==> config.mk <==
export PLATFORM = asap7
export DESIGN_NAME = clk_period_meter
export DESIGN_NICKNAME = d
export VERILOG_FILES = /design/src/rtl/clk_period_meter.sv
export SDC_FILE = /design/constraint.sdc
export NUM_CORES = 1
export LEC_CHECK = 0
export BUFFER_PORTS_ARGS = -buffer_cell BUFx2_ASAP7_75t_R
export CORE_UTILIZATION = 35
export CORNER = BC
export DETAILED_ROUTE_END_ITERATION = 10
export PLACE_DENSITY = 0.54
export SLEW_MARGIN = 10
export SYNTH_ARGS = -nofsm -noshare
export SYNTH_HDL_FRONTEND = slang
export SYNTH_SLANG_ARGS = --single-unit
export TNS_END_PERCENT = 10
==> constraint.sdc <==
# times in ps, capacitances in fF
create_clock -name clk_50 -period 430 [get_ports clk_50]
set_clock_uncertainty 10 [all_clocks]
set_input_delay 86 -clock clk_50 [delete_from_list [all_inputs] [get_ports clk_50]]
set_output_delay 86 -clock clk_50 [all_outputs]
set_load 0.5 [all_outputs]
==> src/rtl/clk_period_meter.sv <==
// Measures the half-period of a toggling wave in clk_50 cycles, with lock and stall flags.
// Define CLK_METER_AVG_EN to report the truncated mean of every four measurements instead.
module clk_period_meter #(
  parameter int W       = 32,
  parameter int TIMEOUT = 50_000_000,
  parameter int TOL     = 0
) (
  input  logic         clk_50,
  input  logic         reset_n,
  input  logic         sig_in,
  output logic [W-1:0] half_period,
  output logic         meas_valid,
  output logic         locked,
  output logic         stalled
);

  typedef enum logic {IDLE, MEASURE} state_t;

  localparam logic [W-1:0] TIMEOUT_W = W'(TIMEOUT);
  localparam logic [W-1:0] TOL_W     = W'(TOL);

  logic         r_s1, r_s2, r_s3;
  logic [W-1:0] r_cnt;
  logic [W-1:0] r_prev;
  state_t       r_state;

  logic         w_edge;
  logic         w_timeout;
  logic         w_emit;
  logic         w_lock;
  logic [W-1:0] w_meas;
  logic [W-1:0] w_diff;

  assign w_edge    = r_s2 ^ r_s3;
  assign w_timeout = !w_edge && (r_cnt == TIMEOUT_W);

`ifdef CLK_METER_AVG_EN
  logic [W+1:0] r_sum;
  logic [W+1:0] w_sum_next;
  logic [1:0]   r_nmeas;

  // The fourth sample is folded in combinationally so the mean is ready on that edge.
  assign w_sum_next = r_sum + {2'b00, r_cnt};
  assign w_emit     = (r_nmeas == 2'd3);
  assign w_meas     = w_sum_next[W+1:2];
`else
  assign w_emit = 1'b1;
  assign w_meas = r_cnt;
`endif

  // Unsigned distance as larger minus smaller, so it never wraps.
  assign w_diff = (w_meas >= r_prev) ? (w_meas - r_prev) : (r_prev - w_meas);
  assign w_lock = (r_prev != '0) && (w_diff <= TOL_W);

  // NOTE: asynchronous reset clears all state immediately; every sequential update below is
  // non-blocking, so later assignments in the block override the defaults made earlier.
  always_ff @(posedge clk_50 or negedge reset_n) begin
    if (!reset_n) begin
      r_s1        <= 1'b0;
      r_s2        <= 1'b0;
      r_s3        <= 1'b0;
      r_cnt       <= '0;
      r_prev      <= '0;
      r_state     <= IDLE;
      half_period <= '0;
      meas_valid  <= 1'b0;
      locked      <= 1'b0;
      stalled     <= 1'b0;
`ifdef CLK_METER_AVG_EN
      r_sum       <= '0;
      r_nmeas     <= '0;
`endif
    end else begin
      r_s1       <= sig_in;
      r_s2       <= r_s1;
      r_s3       <= r_s2;
      meas_valid <= 1'b0;

      if (r_cnt != TIMEOUT_W) begin
        r_cnt <= r_cnt + W'(1);
      end

      if (r_state == IDLE) begin
        if (w_edge) begin
          r_cnt   <= W'(1);
          stalled <= 1'b0;
          r_state <= MEASURE;
        end
      end else if (w_edge) begin
        r_cnt <= W'(1);
        if (w_emit) begin
          half_period <= w_meas;
          r_prev      <= w_meas;
          meas_valid  <= 1'b1;
          locked      <= w_lock;
        end
`ifdef CLK_METER_AVG_EN
        r_nmeas <= r_nmeas + 2'd1;
        r_sum   <= w_emit ? '0 : w_sum_next;
`endif
      end

      // An edge in the same cycle suppresses the timeout.
      if (w_timeout) begin
        stalled     <= 1'b1;
        half_period <= '0;
        locked      <= 1'b0;
        r_prev      <= '0;
        r_state     <= IDLE;
`ifdef CLK_METER_AVG_EN
        r_sum       <= '0;
        r_nmeas     <= '0;
`endif
      end
    end
  end

endmodule

* Word-level counts from Yosys, hierarchy flattened
Index checks and enable logic that the tools add are counted.
** Word-level totals
- Bits in registers :: 71
- Bits of input ports :: 3
- Logic and storage cells :: 43
** Cells by class
- Add/sub/neg operators :: 3
- Magnitude comparators :: 2
- Eq/ne operators :: 3
- Multiplexer cells :: 16
- Bitwise logic cells :: 1
- Reductions and logical operators :: 9
** Operator list (count)
- $mux W32 :: 6
- $sub A32 B32 Y32 :: 2
- $add A32 B1 Y32 const B :: 1
- $eq A32 B26 Y1 const B :: 1
- $ge A32 B32 Y1 :: 1
- $le A32 B1 Y1 const B :: 1
- $ne A32 B26 Y1 const B :: 1
- $reduce_bool A32 Y1 :: 1
- $mux W1 :: 10
- $reduce_bool A2 Y1 :: 3
- $reduce_and A2 Y1 :: 2
- $logic_and A1 B1 Y1 :: 2
- $ne A2 B1 Y1 const B :: 1
- $logic_not A1 Y1 :: 1
- $xor A1 B1 Y1 :: 1

* Logic depth before layout (Yosys ltp)
Gate-level depths: netlist of run 1.
- Word-level depth :: 7
- Gate-level depth with buffers :: 12
- Mapped depth without buffers :: 11

* Worst setup path after synthesis of run 1
No wires, ideal clock.
- Kind :: register -> register
- Start :: register r_cnt[3]
- End :: register r_cnt[31]
- Arrival :: 386.4 ps
- Data required time :: 405.4 ps
- Path slack :: 19.0 ps
- Cell stages (with the launch flop) :: 13
- Period minus slack after synthesis :: 411.0 ps
- Cell sequence :: DFFASRHQNx1 > BUFx6f > OR5x1 > OR5x1 > OR5x1 > OR3x1 > OR3x2 > OR3x1 > OR2x2 > OR4x1 > OR3x1 > XNOR2x1 > AND2x4
** Between the ends
- Longest elaborated chain between the ends :: 3
** RTL lines
- start, declared :: RTL line 23 : logic [W-1:0] r_cnt;
- start signal, assigned :: RTL line 80 : r_cnt <= r_cnt + W'(1);
- $add A32 B1 Y32 :: RTL line 80
- $mux W32 :: RTL line 79 : if (r_cnt != TIMEOUT_W) begin
- $mux W32 :: RTL line 84, 89
Several ways; a longest one is shown, not always the timed one. The select of a mux whose other input is x is not followed.
A chain may end at the register's enable or synchronous reset.

* Final worst setup path of run 1
- Start :: register r_cnt[4]
- End :: register r_cnt[31]
Same word-level chain as after synthesis.

==> results.cfg, run 1 <==
[final_layout]
final_common_cell = AND2x2
nNetsFinal = 1005
drive_above_1_share = 0.3754
antennaDiodeCount = 0
area_growth_pct = 8.420
reg_top3 = r_cnt (32), r_prev (32)
final_cell_mix = AND2x2, INVx1, DFFASRHQNx1, TIEHIx1

[yosys]
synth_cell_type_count = 41
yosys_warnings = 1
syn_area_um2 = 113.1
yosysSeqAreaShare = 0.2380
avgSynthCellArea_um2 = 0.1239
synth-seq-cells = 71
synthCells = 913

[global_routing]
use_m4 = 0.01978
grt_pass1_wl_um = 4374
m3_usage = 0.1698
grt_util_m2 = 0.2197
grt_use_total = 0.08774
grt_pass1_vias = 7755
grt_max_degree = 72
gr-total-overflow = 0
busiest_layer = M2

[timing]
rsz0062_at_grt = false
finalCritPeriodShare = 0.9358
final_hold_viol_count = 0
setup_viol = 0
drv_slew = 0
tns_ps = 0
slew-limit-headroom = 0.5252
min_period_ps = 402.4
fin_hold_ws_ps = 21.60
fmax_mhz = 2485
tightest_slew_ps = 151.9

[cts]
cts_setup_buffers = 0
cts_resized = 0
cts-buffers-inserted = 9
htreeDepth = 3
holdBufCountCts = 0
cts_buffer_depth = 2
clk_latency_ps = 50
cts_tree = done
cts.sinks = 71
cts.clk_slew.worst_paths_ps = 18
cts_root_buf = BUFx4

[power_and_ir_drop]
cellLeakagePower_uw = 0.07800
ir_drop_mv = 1.560
p_total_uw = 913.4
power_density_nw_per_um2 = 7450

[placed_design]
port_buffers = 37
place_congestion = 0.6085
dp_hpwl_um = 2414

[critical_path]
cp-start-kind = flop
crit_chain = OR5x1, OR5x1, OR5x1, OR3x1, OR3x2, OR3x1, OR2x2, OR4x1, OR3x1, XNOR2x1, AND2x4
cp.required_ps = 456
cp_max_fo = 6
crit_type = flop to flop
critPathTopFamily = simple AND/OR/NAND/NOR gates
cp-end-kind = flop
max_stage_delay_ps = 45
crit_arrival_ps = 429
crit_slowest_cell = OR5x1
path_buf_inv = 0

[floorplan]
initial_utilization = 0.3540
die_x_um = 19.97
fp.dieH_um = 19.97
placeableCoreArea_um2 = 319.5
rows = 66
dieArea_um2 = 399.0
ios = 38

[drt]
wl_per_cell_um = 2.599
routed_via_density = 7.765
drt-total-wl_um = 2960
dr.pass1.iters = 4
route.detailed.drc = 0
drtIter0Drc = 225
ant_nets = 0
vias = 8844

[status]
status = complete, no violations

[worst_hold_path]
hold_path_class = flop to flop

[job]
maxCapViolCount = 0
[cells in the mapped netlist]
| master | instances | area (µm²) |
|---|---|---|
| OR4x1 | 5 | 0.5103 |
| OAI21x1 | 40 | 4.666 |
| AOI221x1 | 6 | 1.225 |
| AO211x2 | 1 | 0.2333 |
| INVx1 | 82 | 3.587 |
| OA22x2 | 2 | 0.2916 |
| OR3x1 | 51 | 4.461 |
| AND3x1 | 43 | 3.762 |
| NOR2x1 | 11 | 0.9623 |
| XOR2x2 | 29 | 4.651 |
| AO31x2 | 3 | 0.6998 |
| AND5x1 | 11 | 1.283 |
| AO32x1 | 7 | 0.8165 |
| DFFASRHQNx1 | 71 | 26.91 |
| AOI22x1 | 1 | 0.1458 |
| AO22x1 | 13 | 1.706 |
| OR5x1 | 8 | 0.9331 |
| OA221x2 | 1 | 0.2333 |
| AND2x4 | 1 | 0.1458 |
| OAI22x1 | 1 | 0.1458 |
| XNOR2x1 | 1 | 0.1750 |
| OA211x2 | 24 | 2.799 |
| AND4x1 | 22 | 2.245 |
| AND2x2 | 86 | 7.523 |
| AO221x1 | 21 | 3.062 |
| NOR3x1 | 1 | 0.1604 |
| XNOR2x2 | 63 | 10.10 |
| NAND3x1 | 4 | 0.6415 |
| AO21x1 | 68 | 5.949 |
| OR2x2 | 30 | 2.624 |
| OA31x2 | 4 | 0.8748 |
| OA21x2 | 42 | 4.287 |
| TIEHIx1 | 1 | 0.04374 |
| AOI211x1 | 10 | 1.750 |
| AOI21x1 | 13 | 1.516 |
| MAJx2 | 16 | 2.100 |
| OR3x2 | 1 | 0.1021 |
| BUFx2 | 49 | 3.572 |
| BUFx3 | 1 | 0.08748 |
| NAND2x1 | 68 | 5.949 |
| BUFx6f | 1 | 0.1458 |
[report_power, final]
group | total, µW | switching [µW] | internal [µW]
clock | 181 | 96.8 | 84.4
sequential | 201 | 23.2 | 178
combinational | 531 | 259 | 272
[through the flow]
step                worst slack [ps]  utilization  cells  area, µm²
floorplan                      19.03            -    983      116.1
global placement               32.32       0.3783   1123      120.9
detailed placement             30.69       0.3783   1123      120.9
CTS                            28.72       0.3838   1139      122.6
global route                   18.95       0.3838   1139      122.6
finish                         27.60       0.3838   1139      122.6
[area by class of cell]
type                       count  area, µm²
clock inverter                 4     0.3353
timing repair buffer          59      4.680
sequential                    71      26.91
clock buffer                  12      1.400
inverter                      82      3.587
fill                        1681      196.9
tap                          132      3.849
multi-input combinational    708      78.73
tie                           71      3.106
[final timing paths]
path                       slack, ps         to     start  depth (start not counted)
max                               28  r_cnt[31]  r_cnt[4]                         11
min reg2reg                       22       r_s2      r_s1                          1
max in group asynchronous        323     locked   reset_n                          2
min in group asynchronous         41   r_cnt[0]   reset_n                          2
min                               22       r_s2      r_s1                          1
max reg2reg                       28  r_cnt[31]  r_cnt[4]                         11
[routing by layer]
layer	up-vias	routed length, µm	share of wire
M7	-	0	0
M6	0	0	0
M5	0	49	0.017
M4	50	192	0.065
M3	373	1404	0.47
M2	5095	1314	0.44
M1	3326	-	-
[kinds of logic (layout without fill, tap and decap cells)]
group | Yosys count | in the layout | share of synthesized area
compound gates | 257 | 257 | 0.2688
fa+ha+maj | 16 | 16 | 0.01857
xor+xnor | 93 | 93 | 0.1320
simple gates | 342 | 342 | 0.2768
other cells | 1 | 71 | 0.0003868
buf+inv | 133 | 157 | 0.06537
flops | 71 | 71 | 0.2380
Power figures use the tool's default switching activity.
==> run 2: changes to the inputs <==
- REMOVE_ABC_BUFFERS: unset -> 1
- clock period: 430 -> 440 ps (I/O delays scaled with it)
==> run 2 against run 1 <==
Against the previous run: fmax fell by 2.0%; count of clock-buffer cells in the layout increased by 2; first-iteration DRC count up 28%; non-clock buffer count down 3; power shrank 2.5%; die area is the same; highest routed layer unchanged; critical path depth stayed put; largest cell class unchanged.
==> results.cfg, run 2 (synthesis gave the netlist of run 1 again) <==
[drt]
ant_nets = 0
m2Wirelength_um = 1284
drtIter0Drc = 289
highest_layer = M5
routed_via_density = 7.848
wl_per_cell_um = 2.628
vias = 8900
m3_length_um = 1493
dr_wl_m4_um = 172
drt-total-wl_um = 2980
dr.pass1.iters = 4
route.detailed.drc = 0

[placed_design]
port_buffers = 37
place_congestion = 0.5944
dp_hpwl_um = 2329
place_inst = 1120

[final_layout]
num-fill-cells = 1700
seq_area_um2 = 26.91
multi_input_area_um2 = 78.73
reg_top3 = r_cnt (32), r_prev (32)
nNetsFinal = 1002
final_cells = 1134
final_cell_mix = AND2x2, INVx1, DFFASRHQNx1, TIEHIx1
area_growth_pct = 8.110
final_common_cell = AND2x2
antennaDiodeCount = 0
drive_above_1_share = 0.3723

[cts]
cts-buffers-inserted = 9
cts.clk_slew.worst_paths_ps = 18
holdBufCountCts = 0
cts.sinks = 71
htreeDepth = 3
cts_resized = 0
clk_latency_ps = 49
cts_tree = done
cts_setup_buffers = 0
cts_root_buf = BUFx4
cts_buffer_depth = 2

[timing]
fmax_mhz = 2436
finalCritPeriodShare = 0.9330
slew-limit-headroom = 0.4829
final_hold_viol_count = 0
min_period_ps = 410.5
tightest_slew_ps = 165.5
setup_viol = 0
tns_ps = 0
rsz0062_at_grt = false
drv_slew = 0
fin_hold_ws_ps = 21.24

[global_routing]
grt_use_total = 0.08833
grt_max_degree = 72
grt_pass1_wl_um = 4443
grt_pass1_vias = 7932
gr-total-overflow = 0

[critical_path]
crit_type = flop to flop
crit_chain = OR5x1, OR5x1, OR5x1, OR3x1, OR3x2, OR3x1, OR2x2, OR4x1, OR3x1, XNOR2x1, AND2x4
critPathTopFamily = simple AND/OR/NAND/NOR gates
cp-end-kind = flop
max_stage_delay_ps = 45
crit_slowest_cell = OR5x1
cp-start-kind = flop
crit_arrival_ps = 435
cp_max_fo = 6
path_buf_inv = 0
reg2reg_setup_slack_ps = 30
cp.required_ps = 465

[power_and_ir_drop]
power_density_nw_per_um2 = 7284
p_int_uw = 529.7
switching_share = 0.4051
comb_power_share = 0.578
seqPwrFrac = 0.223
switching_power_uw = 360.7
clock_power_share = 0.199
ir_drop_mv = 2.382
cellLeakagePower_uw = 0.07753

[floorplan]
rows = 66
fp.dieH_um = 19.97
placeableCoreArea_um2 = 319.5
ios = 38
initial_utilization = 0.3540
dieArea_um2 = 399.0
die_x_um = 19.97

[worst_hold_path]
hold_path_class = flop to flop

[job]
maxCapViolCount = 0

[status]
status = complete, no violations
## run 2: cell types whose count changed in the layout (fill, tap and decap cells not counted)
cell,delta
BUFx3,-3
INVx3,-2
INVx4,-1
BUFx8,+1
BUFx2,+1
INVx5,-1
## run 2: worst register-to-register path, stage delays in order, from the launching register on
cell         delay (ps)
DFFASRHQNx1          44
OR5x1                39
OR5x1                41
OR5x1                46
OR3x1                33
OR3x2                34
OR3x1                30
OR2x2                26
OR4x1                38
OR3x1                29
XNOR2x1              12
AND2x4               16
## run 2: power by group through the flow
stage	clock [µW]	combinational (µW)	sequential, µW
global route	188	535	200
global placement	0	512	203
detailed placement	0	512	203
floorplan	0	432	206
finish	177	515	199
CTS	181	513	199
## run 2: through the flow
step	instance area [µm²]	utilization	total power (µW)	setup slack, ps
floorplan	112.3	-	638.4	9.425
global placement	120.6	0.3775	715.3	36.85
detailed placement	120.6	0.3775	715.1	34.82
CTS	122.3	0.3827	892.6	29.97
global route	122.3	0.3827	923.1	18.24
finish	122.3	0.3827	890.5	29.50
## run 2: cell type report
class,instances,share of cell area
clock buffers,14,0.01348
inverters,82,0.02934
multi-input cells,708,0.6440
flip-flops and latches,71,0.2202
well taps,132,0.03148
tie cells,71,0.02540
repair buffers,56,0.03614
## run 2: worst paths after layout
| path | start | cells past startpoint | endpoint |
|---|---|---|---|
| max | r_cnt[4] | 11 | r_cnt[31] |
| min | r_s1 | 1 | r_s2 |
| max reg2reg | r_cnt[4] | 11 | r_cnt[31] |
| min reg2reg | r_s1 | 1 | r_s2 |
| max in group asynchronous | reset_n | 2 | r_prev[31] |
| min in group asynchronous | reset_n | 2 | r_cnt[15] |
## run 2: layer usage
metal,GRT usage,vias up
M6,0,0
M7,0,-
M3,0.1834,373
M2,0.2138,5170
M5,0.01118,0
M1,-,3318
M4,0.01785,39
==> run 3: changes to the inputs <==
- CELL_PAD_IN_SITES_DETAIL_PLACEMENT: unset -> 0
- CELL_PAD_IN_SITES_GLOBAL_PLACEMENT: unset -> 1
- PLACE_DENSITY: 0.54 -> 0.63
==> run 3 against run 2 <==
Against the previous run: worst hold slack worse by 0.15 ps; sequential cell count is the same; cell count hardly changed; wire length increased by 2.3%; critical path type unchanged; register-to-register slack barely moved; power grew 1.5%; sequential share of layout area barely moved; global-route usage is 0.34 points higher; sequential power about the same; via count shrank 1.2%.
==> results.cfg, run 3 (synthesis gave the netlist of run 1 again) <==
[status]
status = complete, no violations

[critical_path]
cp_max_fo = 6
crit_slowest_cell = OR5x1
cp-start-kind = flop
crit_chain = OR5x1, OR5x1, OR5x1, OR3x1, OR3x2, OR3x1, OR2x2, OR4x1, OR3x1, XNOR2x1, AND2x4
reg2reg_setup_slack_ps = 29
max_stage_delay_ps = 47
r2r-start = r_cnt[4]
crit_arrival_ps = 439
r2r-end = r_cnt[31]
crit_type = flop to flop
cp-end-kind = flop
cp.required_ps = 468
r2r_cells = 11

[cts]
cts_root_buf = BUFx4
cts_resized = 0
holdBufCountCts = 0
cts_buffer_depth = 2
cts_tree = done
cts.sinks = 71
cts.clk_slew.worst_paths_ps = 18
clk_latency_ps = 51
htreeDepth = 3
cts_setup_buffers = 0
cts-buffers-inserted = 9

[final_layout]
drive_above_1_share = 0.3729
nNetsFinal = 1001
multi_input_area_um2 = 78.73
final_core_util = 0.3831
final_cell_mix = AND2x2, INVx1, DFFASRHQNx1, TIEHIx1
area_growth_pct = 8.227
antennaDiodeCount = 0
seq_area_um2 = 26.91
num-fill-cells = 1721
final_common_cell = AND2x2
reg_top3 = r_cnt (32), r_prev (32)

[global_routing]
grt_pass1_vias = 7834
grt_max_degree = 35
grt_use_total = 0.09168
gr-total-overflow = 0
grt_pass1_wl_um = 4530

[drt]
routed_via_density = 7.750
dr.pass1.iters = 4
m3_length_um = 1512
highest_layer = M5
wl_per_cell_um = 2.686
m2Wirelength_um = 1330
ant_nets = 0
vias = 8796
drtIter0Drc = 203
dr_wl_m4_um = 163
drt-total-wl_um = 3049
route.detailed.drc = 0

[power_and_ir_drop]
cellLeakagePower_uw = 0.07749
power_density_nw_per_um2 = 7383
ir_drop_mv = 1.666

[placed_design]
dp_hpwl_um = 2406
place_congestion = 0.5891
port_buffers = 37

[timing]
tightest_slew_ps = 133.8
drv_slew = 0
finalCritPeriodShare = 0.9348
tns_ps = 0
slew-limit-headroom = 0.5819
final_hold_viol_count = 0
setup_viol = 0
fmax_mhz = 2431
min_period_ps = 411.3
rsz0062_at_grt = false

[floorplan]
initial_utilization = 0.3540
rows = 66
ios = 38
fp.dieH_um = 19.97
die_x_um = 19.97
dieArea_um2 = 399.0
placeableCoreArea_um2 = 319.5

[worst_hold_path]
min_to = r_s2
whs_path_depth = 1
hp-start = r_s1
hold_path_class = flop to flop

[job]
maxCapViolCount = 0
## run 3: worst max-delay path by stage
stage / startpoint / to / slack, ps
final: r_cnt[4] / r_cnt[31] / 29
after detailed placement: r_cnt[3] / r_cnt[31] / 32
after floorplan: r_cnt[1] / r_cnt[31] / 9
after CTS: r_cnt[4] / r_cnt[31] / 30
after global routing: r_cnt[3] / r_cnt[31] / 19
after global placement: r_cnt[4] / r_cnt[31] / 34
## run 3: layout make-up
| class | count | area share |
|---|---|---|
| clock inverter | 4 | 0.002502 |
| tie | 71 | 0.02538 |
| inverter | 82 | 0.02931 |
| clock buffer | 12 | 0.01275 |
| sequential | 71 | 0.2199 |
| timing repair buffer | 55 | 0.03538 |
| tap | 132 | 0.03145 |
| multi-input combinational | 708 | 0.6433 |
## run 3: metal layers
metal  track usage  vias to the layer above
M1               -                     3318
M2          0.2241                     5079
M3          0.1859                      361
M4         0.01496                       38
M5         0.01903                        0
M6               0                        0
M7               0                        -
## run 3: worst max-delay path: cells and delay by family, from the launching register on
kind	cells	cell delay (ps)
XOR/XNOR	1	12
AND/OR/NAND/NOR	10	329
flip-flops	1	43
## run 3: stage by stage
stage                     hold WS (ps)  area, µm²  worst slack, ps  instances  total power (µW)
after CTS                        19.77      122.4            29.76       1135             907.2
after global routing             17.23      122.4            19.18       1135             939.3
after global placement           21.01      120.5            34.00       1119             717.6
after detailed placement         21.45      120.5            32.14       1119             716.8
after floorplan                  20.83      112.3            9.425        932             638.4
final                            21.08      122.4            28.68       1135             903.6
## run 3: where the power goes
part           leakage [µW]  internal, µW  switching [µW]
logic                0.0685           266             249
clock network       0.00151          94.1            96.0
registers           0.00750           174            24.5
